[config.mk]
export PLATFORM = asap7
export DESIGN_NAME = picc_tx_encoder
export DESIGN_NICKNAME = d
export VERILOG_FILES = /design/src/rtl/picc_tx_encoder.sv
export SDC_FILE = /design/constraint.sdc
export NUM_CORES = 1
export LEC_CHECK = 0
export ABC_AREA = 1
export BUFFER_PORTS_ARGS = -buffer_cell BUFx2_ASAP7_75t_R
export CAP_MARGIN = 10
export CORE_AREA = 1.5 1.5 8 9.8
export CORNER = BC
export CTS_CLUSTER_DIAMETER = 20
export DETAILED_ROUTE_END_ITERATION = 16
export DIE_AREA = 0 0 9.5 11.3
export PLACE_DENSITY = 0.8
export SLEW_MARGIN = 0
export SYNTH_ARGS = -nofsm -noshare
export SYNTH_HDL_FRONTEND = slang
export SYNTH_SLANG_ARGS = --single-unit
[constraint.sdc]
# times in ps, capacitances in fF
create_clock -name clk -period 470 [get_ports clk]
set_input_delay 70.5 -clock clk [delete_from_list [all_inputs] [get_ports clk]]
set_output_delay 70.5 -clock clk [all_outputs]
set_load 2 [all_outputs]
[src/rtl/picc_tx_encoder.sv]
`default_nettype none
// ============================================================================
// Module   : picc_tx_encoder
// Purpose  : ISO/IEC 14443-A PICC response transmitter, 106 kbit/s.
//            Frames response bytes with SOF, LSB-first data, odd parity and
//            EOF. Each bit is Manchester coded and gated by the 847 kHz
//            subcarrier to drive the load-modulation switch.
// Ports    : clk        fc/4 clock (sole clock)
//            rst_n      asynchronous active-low reset
//            in_data    response byte, sent LSB first
//            in_valid   in_data / in_last valid
//            in_last    byte is the final byte of the frame
//            out_ready  byte accepted this cycle when in_valid is high
//            out_mod    registered load-modulation drive
//            out_busy   frame in progress (SOF through EOF)
//            out_done   one-cycle pulse after EOF completes
//            out_err    pulse with out_done when the frame ended on underrun
// Revision : 1.0  initial release
// ============================================================================
module picc_tx_encoder #(
   parameter int BIT_CLKS  = 32,
   parameter int SUBC_CLKS = 4
) (
   input  logic       clk,
   input  logic       rst_n,
   input  logic [7:0] in_data,
   input  logic       in_valid,
   input  logic       in_last,
   output logic       out_ready,
   output logic       out_mod,
   output logic       out_busy,
   output logic       out_done,
   output logic       out_err
);

   localparam int c_PHASE_W = (BIT_CLKS > 1) ? $clog2(BIT_CLKS) : 1;
   localparam logic [c_PHASE_W-1:0] c_PHASE_LAST = c_PHASE_W'(BIT_CLKS - 1);

   typedef enum logic [2:0] {
      ST_IDLE   = 3'd0,
      ST_SOF    = 3'd1,
      ST_DATA   = 3'd2,
      ST_PARITY = 3'd3,
      ST_EOF    = 3'd4
   } state_t;

   state_t                r_state,     w_state_n;
   logic [c_PHASE_W-1:0]  r_phase,     w_phase_n;
   logic [2:0]            r_bit_idx,   w_bit_idx_n;
   logic [7:0]            r_shift,     w_shift_n;
   logic                  r_par,       w_par_n;
   logic [7:0]            r_hold,      w_hold_n;
   logic                  r_hold_full, w_hold_full_n;
   logic                  r_hold_last, w_hold_last_n;
   logic                  r_last_seen, w_last_seen_n;
   logic                  r_err_flag,  w_err_flag_n;
   logic                  r_mod,       w_mod_n;
   logic                  r_done,      w_done_n;
   logic                  r_err,       w_err_n;

   logic w_accept;
   logic w_bit_end;
   logic w_send;
   logic w_bit;
   logic w_first_half;
   logic w_sc;

   assign out_ready = (r_state == ST_IDLE) ||
                      (((r_state == ST_DATA) || (r_state == ST_PARITY)) &&
                       !r_hold_full && !r_last_seen);
   assign w_accept  = in_valid && out_ready;
   assign w_bit_end = (r_phase == c_PHASE_LAST);

   assign out_mod  = r_mod;
   assign out_busy = (r_state != ST_IDLE);
   assign out_done = r_done;
   assign out_err  = r_err;

   // Next-state / datapath. The modulation output is derived from the
   // *next* state and phase so that the registered out_mod lines up with
   // the state register (first SOF sample visible the cycle after accept).
   always_comb begin
      w_state_n     = r_state;
      w_phase_n     = w_bit_end ? '0 : r_phase + 1'b1;
      w_bit_idx_n   = r_bit_idx;
      w_shift_n     = r_shift;
      w_par_n       = r_par;
      w_hold_n      = r_hold;
      w_hold_full_n = r_hold_full;
      w_hold_last_n = r_hold_last;
      w_last_seen_n = r_last_seen;
      w_err_flag_n  = r_err_flag;
      w_done_n      = 1'b0;
      w_err_n       = 1'b0;
      w_send        = 1'b0;
      w_bit         = 1'b0;
      w_first_half  = 1'b0;
      w_sc          = 1'b0;
      w_mod_n       = 1'b0;

      // Holding-register fill while the current byte is on the air.
      if (w_accept && ((r_state == ST_DATA) || (r_state == ST_PARITY))) begin
         w_hold_n      = in_data;
         w_hold_full_n = 1'b1;
         w_hold_last_n = in_last;
         w_last_seen_n = r_last_seen | in_last;
      end

      case (r_state)
         ST_IDLE: begin
            w_phase_n = '0;
            if (w_accept) begin
               w_shift_n     = in_data;
               w_par_n       = 1'b0;
               w_last_seen_n = in_last;
               w_err_flag_n  = 1'b0;
               w_hold_full_n = 1'b0;
               w_hold_last_n = 1'b0;
               w_bit_idx_n   = 3'd0;
               w_state_n     = ST_SOF;
            end
         end
         ST_SOF: begin
            if (w_bit_end) begin
               w_bit_idx_n = 3'd0;
               w_state_n   = ST_DATA;
            end
         end
         ST_DATA: begin
            if (w_bit_end) begin
               w_par_n   = r_par ^ r_shift[0];
               w_shift_n = {1'b0, r_shift[7:1]};
               if (r_bit_idx == 3'd7) begin
                  w_state_n = ST_PARITY;
               end else begin
                  w_bit_idx_n = r_bit_idx + 3'd1;
               end
            end
         end
         ST_PARITY: begin
            if (w_bit_end) begin
               // w_hold_full_n already includes a byte accepted on this
               // final parity cycle, so a late-but-legal byte goes straight on.
               if (w_hold_full_n) begin
                  w_shift_n     = w_hold_n;
                  w_last_seen_n = w_last_seen_n | w_hold_last_n;
                  w_hold_full_n = 1'b0;
                  w_hold_last_n = 1'b0;
                  w_par_n       = 1'b0;
                  w_bit_idx_n   = 3'd0;
                  w_state_n     = ST_DATA;
               end else if (w_last_seen_n) begin
                  w_state_n = ST_EOF;
               end else begin
                  w_err_flag_n = 1'b1;
                  w_state_n    = ST_EOF;
               end
            end
         end
         ST_EOF: begin
            if (w_bit_end) begin
               w_done_n      = 1'b1;
               w_err_n       = r_err_flag;
               w_err_flag_n  = 1'b0;
               w_last_seen_n = 1'b0;
               w_hold_full_n = 1'b0;
               w_hold_last_n = 1'b0;
               w_state_n     = ST_IDLE;
            end
         end
         default: begin
            w_state_n = ST_IDLE;
         end
      endcase

      // Manchester coding of the bit that will be on the air next cycle.
      case (w_state_n)
         ST_SOF: begin
            w_send = 1'b1;
            w_bit  = 1'b1;
         end
         ST_DATA: begin
            w_send = 1'b1;
            w_bit  = w_shift_n[0];
         end
         ST_PARITY: begin
            w_send = 1'b1;
            w_bit  = ~w_par_n;
         end
         default: begin
            w_send = 1'b0;
            w_bit  = 1'b0;
         end
      endcase

      w_first_half = (32'(w_phase_n) < 32'(BIT_CLKS / 2));
      w_sc         = ((32'(w_phase_n) % 32'(SUBC_CLKS)) < 32'(SUBC_CLKS / 2));
      w_mod_n      = w_send && w_sc && (w_bit ? w_first_half : !w_first_half);
   end

   always_ff @(posedge clk or negedge rst_n) begin
      if (!rst_n) begin
         r_state     <= ST_IDLE;
         r_phase     <= '0;
         r_bit_idx   <= 3'd0;
         r_shift     <= 8'd0;
         r_par       <= 1'b0;
         r_hold      <= 8'd0;
         r_hold_full <= 1'b0;
         r_hold_last <= 1'b0;
         r_last_seen <= 1'b0;
         r_err_flag  <= 1'b0;
         r_mod       <= 1'b0;
         r_done      <= 1'b0;
         r_err       <= 1'b0;
      end else begin
         r_state     <= w_state_n;
         r_phase     <= w_phase_n;
         r_bit_idx   <= w_bit_idx_n;
         r_shift     <= w_shift_n;
         r_par       <= w_par_n;
         r_hold      <= w_hold_n;
         r_hold_full <= w_hold_full_n;
         r_hold_last <= w_hold_last_n;
         r_last_seen <= w_last_seen_n;
         r_err_flag  <= w_err_flag_n;
         r_mod       <= w_mod_n;
         r_done      <= w_done_n;
         r_err       <= w_err_n;
      end
   end

endmodule
`default_nettype wire
==> results of run 1 <==
-- registers in the layout, indices dropped and copies added (netlist names), 3 cells and up --
name       flops
r_hold         8
r_shift        8
r_phase        5
r_bit_idx      3
r_state        3
-- synthesized netlist by cell type (all sizes together) --
cell type	n	area share
INV	41	0.065
DFFASRHQN	35	0.43
AO21	24	0.069
NAND2	24	0.072
NOR2	24	0.074
AOI21	12	0.046
AND3	11	0.031
OA21	10	0.033
OAI21	10	0.038
AO32	6	0.023
BUF	6	0.019
AND2	5	0.014
NOR3	3	0.020
AND4	2	0.0071
NAND3	2	0.015
AO221	1	0.0048
AO22	1	0.0043
AOI221	1	0.0067
AOI22	1	0.0048
OAI22	1	0.0048
OR2	1	0.0029
OR3	1	0.0029
OR4	1	0.0033
TIEHI	1	0.0014
XOR2	1	0.0052
-- worst max-delay path, stage by stage (launching register included) --
cell and delay, ps:
DFFASRHQNx1 55, NOR2x2 19, NAND3x2 16, NOR2x2 30, NAND2x1 23, NOR2x1 37
INVx1 17, OAI21x1 14, NOR3x1 11, NOR2x1 12, NOR2x1 9
-- area by class of cell --
class / count / area [µm²] / area share
inverter: 41 / 1.98 / 0.0562
multi-input combinational: 142 / 14.8 / 0.419
clock buffer: 7 / 0.773 / 0.0219
timing repair buffer: 16 / 1.17 / 0.0331
tie: 35 / 1.53 / 0.0434
tap: 60 / 1.75 / 0.0496
sequential: 35 / 13.3 / 0.376
-- where the power goes --
part | leakage (µW) | switching [µW] | internal [µW]
registers | 0.00400 | 6.25 | 101
logic | 0.0139 | 23.7 | 19.0
clock network | 0.000598 | 36.5 | 38.2
total | 0.0185 | 66.4 | 158
-- routing by layer --
| layer | GRT usage | share of wire | routed length, µm |
|---|---|---|---|
| M2 | 0.124 | 0.33 | 171 |
| M3 | 0.147 | 0.56 | 288 |
| M5 | 0.0194 | 0.031 | 16 |
| M4 | 0.0178 | 0.076 | 39 |
| M6 | 0 | 0 | 0 |
| M7 | 0 | 0 | 0 |
-- cell families (layout without fill, tap and decap cells) --
logic type	Yosys count	after routing	share of synthesized area
AND/OR/NAND/NOR	74	74	0.243
XOR/XNOR	1	1	0.00523
AO/OA/AOI/OAI	67	67	0.234
flip-flops	35	35	0.433
other	1	35	0.00143
buffers and inverters	47	64	0.0841
-- worst max-delay path by stage --
stage                from    endpoint  cells past startpoint
2_1_floorplan  r_state[1]  r_shift[1]                      7
3_3_place_gp     in_valid     out_mod                     11
6_report       r_phase[0]     out_mod                     10
5_1_grt        r_phase[0]     out_mod                     11
3_5_place_dp     in_valid     out_mod                     11
4_1_cts        r_phase[0]     out_mod                     10
-- cell usage in the layout (no fill, tap or decap) --
cell type,synthesis,layout
OR4x1,1,1
NAND3x1,1,1
NOR2x2,3,3
OAI22x1,1,1
OA21x2,10,10
AO22x1,1,1
AO21x1,23,23
NAND2x1,22,22
AOI221x1,1,1
AND3x1,11,11
NOR3x2,1,1
NAND2x2,2,2
OR3x1,1,1
OR2x2,1,1
AO32x1,6,6
AND4x2,1,1
NAND3x2,1,1
AO221x1,1,1
AOI22x1,1,1
OAI21x1,10,10
INVx1,34,34
BUFx12,0,1
DFFASRHQNx1,35,35
BUFx2,3,21
NOR2x1,21,21
AND2x2,5,5
BUFx8,0,1
AOI21x1,12,12
AND4x1,1,1
TIEHIx1,1,35
INVx4,1,1
INVx3,4,4
AO21x2,1,1
INVx2,2,2
NOR3x1,2,2
XOR2x2,1,1
-- stage by stage --
| step | setup slack (ps) | hold WS, ps |
|---|---|---|
| global placement | 210 | 40.0 |
| CTS | 209 | 41.1 |
| global route | 193 | 42.1 |
| finish | 207 | 41.1 |
| detailed placement | 207 | 41.0 |
| floorplan | 243 | 38.9 |
==> metrics.yaml, run 1 <==
status: "finished clean"
clk_latency_ps: 38
syn_avg_cell_area_um2: 0.136
p_total_uw: 225
power_leakage_uw: 0.0185
skew_ps: 3.22
synth_area_um2: 30.7
hp-class: "flip-flop to flip-flop"
period_needed_ps: 263
slew_headroom: 0.643
drive_gt1_frac: 0.203
place_area_um2: 34.5
fp.dieH_um: 11.3
postCtsSetupBuffers: 0
clkSinkCount: 35
clock_path_buffers: 2
rsz0062_at_grt: "no"
via_per_inst: 6.02
wire_per_inst_um: 1.54
drc: 0
tightest_slew_ps: 114
fin_area_um2: 35.3
io_pins: 17
ys_ff_latch: 35
cts_tree: "built"
tns_ps: 0
holdBufCountCts: 0
fin_nets: 288
setup_viol: 0
r2r_cells: 10
timing.final.crit_share: 0.560
ys_types: 36
final_cells: 336
cp_data_arrival_time_ps: 288
hold_viol: 0
grt_max_degree: 36
drt.antenna.violating_nets: 0
synth_warnings: 1
path_clk_slew_ps: 23
worstPathMaxFanout: 18
yosysSeqAreaShare: 0.433
min_to: "out_err"
syn_inst: 225
fin_util: 0.672
cp-end-kind: "flip-flop"
gp_congestion: 0.539
cts_root_buffer: "BUFx2"
first_iter_violations: 48
r2r-end: "out_mod"
gr-total-overflow: 0
grt.total_usage: 0.0640
cts_resized: 0
vias: 2022
min_path_cells: 1
drt-total-wl_um: 516
rows: 30
cts-buffers-inserted: 5
fillCellCount: 310
start_util: 0.584
portBuffers: 16
r2r_slack_ps: 207
syn_to_final_growth_pct: 14.9
max_clock_freq_mhz: 3800
dp.final_hpwl_um: 400
report.final.slew_viol_count: 0
crit_required_ps: 495
rr_startpoint: "r_phase[0]"
die_w_um: 9.50
drtPass1Iterations: 4
fp.coreArea_um2: 52.5
dpl.cell_count: 329
cp-start-kind: "flip-flop"
grt_first_pass_wirelength_um: 876
hold_start: "r_err_flag"
crit_type: "flip-flop to flip-flop"
powerDensity_mw_per_mm2: 6370
n_antenna_cell: 0
ir_drop_uv: 1330
dieArea_um2: 107
grt_pass1_vias: 1965
cap_violations: 0
htreeDepth: 2
Power figures use the tool's default switching activity.
==> run 2: changes to the inputs <==
==> constraint.sdc (replaced) <==
# times in ps, capacitances in fF
create_clock -name clk -period 250 [get_ports clk]
set_input_delay 37.5 -clock clk [delete_from_list [all_inputs] [get_ports clk]]
set_output_delay 37.5 -clock clk [all_outputs]
set_load 2 [all_outputs]
==> run 2 against run 1 <==
Against the previous run:
- core utilization grew 1.0 points
- highest routed layer unchanged
- fmax up 12%
- largest cell class unchanged
- final cell count up 2.1%
- worst hold slack lost 29 ps
- cell area rose by 1.5%
- critical path type unchanged
==> metrics.yaml, run 2 (synthesis gave the netlist of run 1 again) <==
die_w_um: 9.50
crit_required_ps: 276
report.final.slew_viol_count: 0
tightest_slew_ps: 112
n_antenna_cell: 0
rows: 30
timing.final.crit_share: 0.944
max_clock_freq_mhz: 4240
first_iter_violations: 36
cp_data_arrival_time_ps: 262
cts_root_buffer: "BUFx2"
clock_path_buffers: 2
worstPathMaxFanout: 12
largestRegisters: "r_hold: 8 flops, r_shift: 8 flops, r_phase: 5 flops"
wirelength_m2_um: 186
cp-end-kind: "flip-flop"
start_util: 0.584
wire_per_inst_um: 1.56
final_cell_mix: "DFFASRHQNx1 (35), TIEHIx1 (35), INVx1 (34)"
rsz0062_at_grt: "no"
fp.coreArea_um2: 52.5
slew_headroom: 0.650
dp.final_hpwl_um: 409
ir_drop_uv: 2320
io_pins: 17
setup_viol: 0
gp_congestion: 0.545
fin_nets: 294
dpl_worst_slack_ps: 19.4
drive_gt1_frac: 0.223
holdBufCountCts: 0
cts-buffers-inserted: 5
via_per_inst: 5.97
vias: 2049
cp-start-kind: "flip-flop"
power_leakage_uw: 0.0192
fp.dieH_um: 11.3
cap_violations: 0
hp-class: "input pin to flip-flop"
htreeDepth: 2
dieArea_um2: 107
skew_ps: 2.93
postCtsSetupBuffers: 0
status: "finished clean"
syn_to_final_growth_pct: 16.7
powerDensity_mw_per_mm2: 11700
cts_resized: 0
drt.antenna.violating_nets: 0
hold_viol: 0
grt_max_degree: 36
gr-total-overflow: 0
fin_ws_ps: 14.1
grt_first_pass_wirelength_um: 877
drc: 0
clkSinkCount: 35
path_clk_slew_ps: 23
grt_pass1_vias: 1955
period_needed_ps: 236
grt.total_usage: 0.0641
wl_m4_um: 38
clk_latency_ps: 38
cts_tree: "built"
wl_m3_um: 298
crit_type: "flip-flop to flip-flop"
portBuffers: 16
drtPass1Iterations: 4
drt-total-wl_um: 534
tns_ps: 0
==> run 2: cell types whose count changed in the layout (fill, tap and decap cells not counted) <==
| cell | change |
|---|---|
| BUFx8 | +1 |
| BUFx3 | +6 |
| BUFx12 | -1 |
| BUFx2 | +1 |
==> run 2: path summary, 6_finish.rpt <==
check,start,end,slack (ps),cells past startpoint
worst max-delay path,r_state[1],r_shift[2],14,7
worst min-delay path,in_data[7],r_shift[7],12,3
worst max register to register,r_state[1],r_shift[2],14,7
worst min register to register,r_err_flag,out_err,40,1
max in group asynchronous,rst_n,r_hold_last,210,1
min in group asynchronous,rst_n,r_hold[3],16,1
==> run 2: cell type report <==
cell class / instances / area (µm²)
Clock buffer: 8 / 0.787
Timing Repair Buffer: 22 / 1.69
Tie cell: 35 / 1.53
Multi-Input combinational cell: 142 / 14.8
Tap cell: 60 / 1.75
Sequential cell: 35 / 13.3
Inverter: 41 / 1.98
Fill cell: 300 / 16.7
==> run 2: metrics by stage <==
step	util	std cells	hold WS, ps	power, µW	cell area (µm²)
floorplan	-	259	20.6	271	32.2
global placement	0.667	335	39.7	285	35.0
detailed placement	0.667	335	40.1	285	35.0
CTS	0.682	343	12.0	419	35.8
global route	0.682	343	10.5	430	35.8
finish	0.682	343	12.0	417	35.8
==> run 2: power breakdown <==
group | internal (µW) | switching [µW]
Combinational | 35.8 | 43.4
Sequential | 190 | 11.7
Clock | 67.8 | 68.8
Total | 293 | 124
==> run 2: layer usage <==
metal	track usage	part of all wire
M3	0.144	0.56
M2	0.129	0.35
M4	0.0201	0.071
M5	0.0158	0.019
M7	0	0
M6	0	0
==> run 2: critical path, stage by stage (launching register included) <==
cell         delay [ps]
DFFASRHQNx1          66
AOI21x1              28
NOR3x2               22
AOI21x1              22
AOI221x1             25
NAND2x1              14
BUFx3                23
OA21x2               21
==> run 3: changes to the inputs <==
==> constraint.sdc (replaced) <==
# times in ps, capacitances in fF
create_clock -name clk -period 250 [get_ports clk]
set_input_delay 12.5 -clock clk [delete_from_list [all_inputs] [get_ports clk]]
set_output_delay 12.5 -clock clk [all_outputs]
set_load 2 [all_outputs]
==> run 3 against run 2 <==
Against the previous run:
- first-iteration DRC count is 5.6% higher
- critical path type unchanged
- core utilization is 2.5 points higher
- total power is 1.4% higher
- wire length is 1.7% higher
- count of clock-buffer cells in the layout stayed put
- non-clock buffer count is 18 higher
==> metrics.yaml, run 3 (synthesis gave the netlist of run 1 again) <==
dp.final_hpwl_um: 409
critical-path-top-delay-family: "compound AO/OA/AOI/OAI gates"
grt_max_degree: 36
first_iter_violations: 38
crit_chain: "AOI21x1, NOR3x2, AOI21x1, AOI221x1, NAND2x1, BUFx3, OA21x2"
dieArea_um2: 107
status: "finished clean"
cts-buffers-inserted: 5
fp.dieH_um: 11.3
fillCellCount: 295
clock_path_buffers: 2
fin_ws_ps: 13.6
timing.final.crit_share: 0.945
rows: 30
dpl.cell_count: 335
drive_gt1_frac: 0.269
start_util: 0.584
cp-end-kind: "flip-flop"
gr-total-overflow: 0
wirelength_m2_um: 187
drt-total-wl_um: 543
postCtsSetupBuffers: 0
skew_ps: 2.88
gp_congestion: 0.545
drtPass1Iterations: 4
ir_drop_uv: 2330
path_clk_slew_ps: 23
period_needed_ps: 236
fin_nets: 312
crit_required_ps: 276
drc: 0
slowest_delay_ps: 66
clk_latency_ps: 37
grt.total_usage: 0.0647
io_pins: 17
crit_type: "flip-flop to flip-flop"
hp-class: "input pin to async pin"
wire_per_inst_um: 1.50
power_leakage_uw: 0.0200
rsz0062_at_grt: "no"
via_per_inst: 5.88
worstPathMaxFanout: 12
grt_pass1_vias: 1997
fp.coreArea_um2: 52.5
p_total_uw: 423
syn_to_final_growth_pct: 21.0
final_cell_mix: "BUFx2 (40), DFFASRHQNx1 (35), TIEHIx1 (35)"
crit_buf_inv: 1
fin_util: 0.707
crit_path_frequent_cell: "AOI21x1"
largestRegisters: "r_hold: 8 flops, r_shift: 8 flops, r_phase: 5 flops"
htreeDepth: 2
n_antenna_cell: 0
die_w_um: 9.50
cp-start-kind: "flip-flop"
grt_first_pass_wirelength_um: 887
cts_tree: "built"
cts_root_buffer: "BUFx2"
final_common_cell: "BUFx2"
cp_data_arrival_time_ps: 262
vias: 2122
max_clock_freq_mhz: 4230
setup_viol: 0
portBuffers: 16
drt.antenna.violating_nets: 0
wl_m4_um: 41
final_cells: 361
tns_ps: 0
report.final.slew_viol_count: 0
slew_headroom: 0.641
dpl_worst_slack_ps: 19.4
clkSinkCount: 35
cap_violations: 0
hold_viol: 0
tightest_slew_ps: 115
cpMaxStageDelayCell: "DFFASRHQNx1"
powerDensity_mw_per_mm2: 11400
wl_m3_um: 302
## run 3: changes by cell type in the layout (fill, tap and decap cells not counted)
cell and change:
BUFx2 +18
## run 3: layout make-up
class	count	area, µm²	area share
sequential	35	13.3	0.358
timing repair buffer	40	3.00	0.0809
tap	60	1.75	0.0472
inverter	41	1.98	0.0534
tie	35	1.53	0.0413
multi-input combinational	142	14.8	0.398
clock buffer	8	0.787	0.0212
## run 3: worst register-to-register path, stage delays in order (launching register included)
cell and delay (ps):
DFFASRHQNx1 66, AOI21x1 28, NOR3x2 22, AOI21x1 22, AOI221x1 26, NAND2x1 14
BUFx3 23, OA21x2 24
## run 3: report_power, final
| group | total [µW] | switching (µW) | internal, µW |
|---|---|---|---|
| sequential | 201 | 11.7 | 190 |
| clock | 136 | 68.4 | 67.8 |
| combinational | 85.4 | 45.0 | 40.4 |
| total | 423 | 125 | 298 |
## run 3: what timing repair did
action	CTS	global route
hold endpoints to repair	44	5
gates resized for setup	0	0
setup endpoints to repair	0	0
hold buffers	13	5
## run 3: path summary, 6_finish.rpt
kind,slack (ps),cells after the start,startpoint,to
worst max-delay path,14,7,r_state[1],r_shift[2]
worst min-delay path,0.7,2,rst_n,r_shift[2]
worst max register to register,14,7,r_state[1],r_shift[2]
worst min register to register,40,1,r_err_flag,out_err
max in group asynchronous,222,2,rst_n,r_hold_last
min in group clk,3,3,in_last,r_last_seen
## run 3: stage by stage
stage | hold slack [ps] | cell area [µm²]
after floorplan | -4.40 | 32.2
after global placement | 30.0 | 35.0
after detailed placement | 30.0 | 35.0
after CTS | 0.0490 | 36.7
after global routing | 0.803 | 37.1
final | 0.734 | 37.1
## run 3: per-layer routing
layer,part of all wire,vias up,track usage
M1,-,848,-
M3,0.56,108,0.145
M7,0,-,0
M4,0.076,14,0.0201
M5,0.020,0,0.0166
M6,0,0,0
M2,0.34,1152,0.131
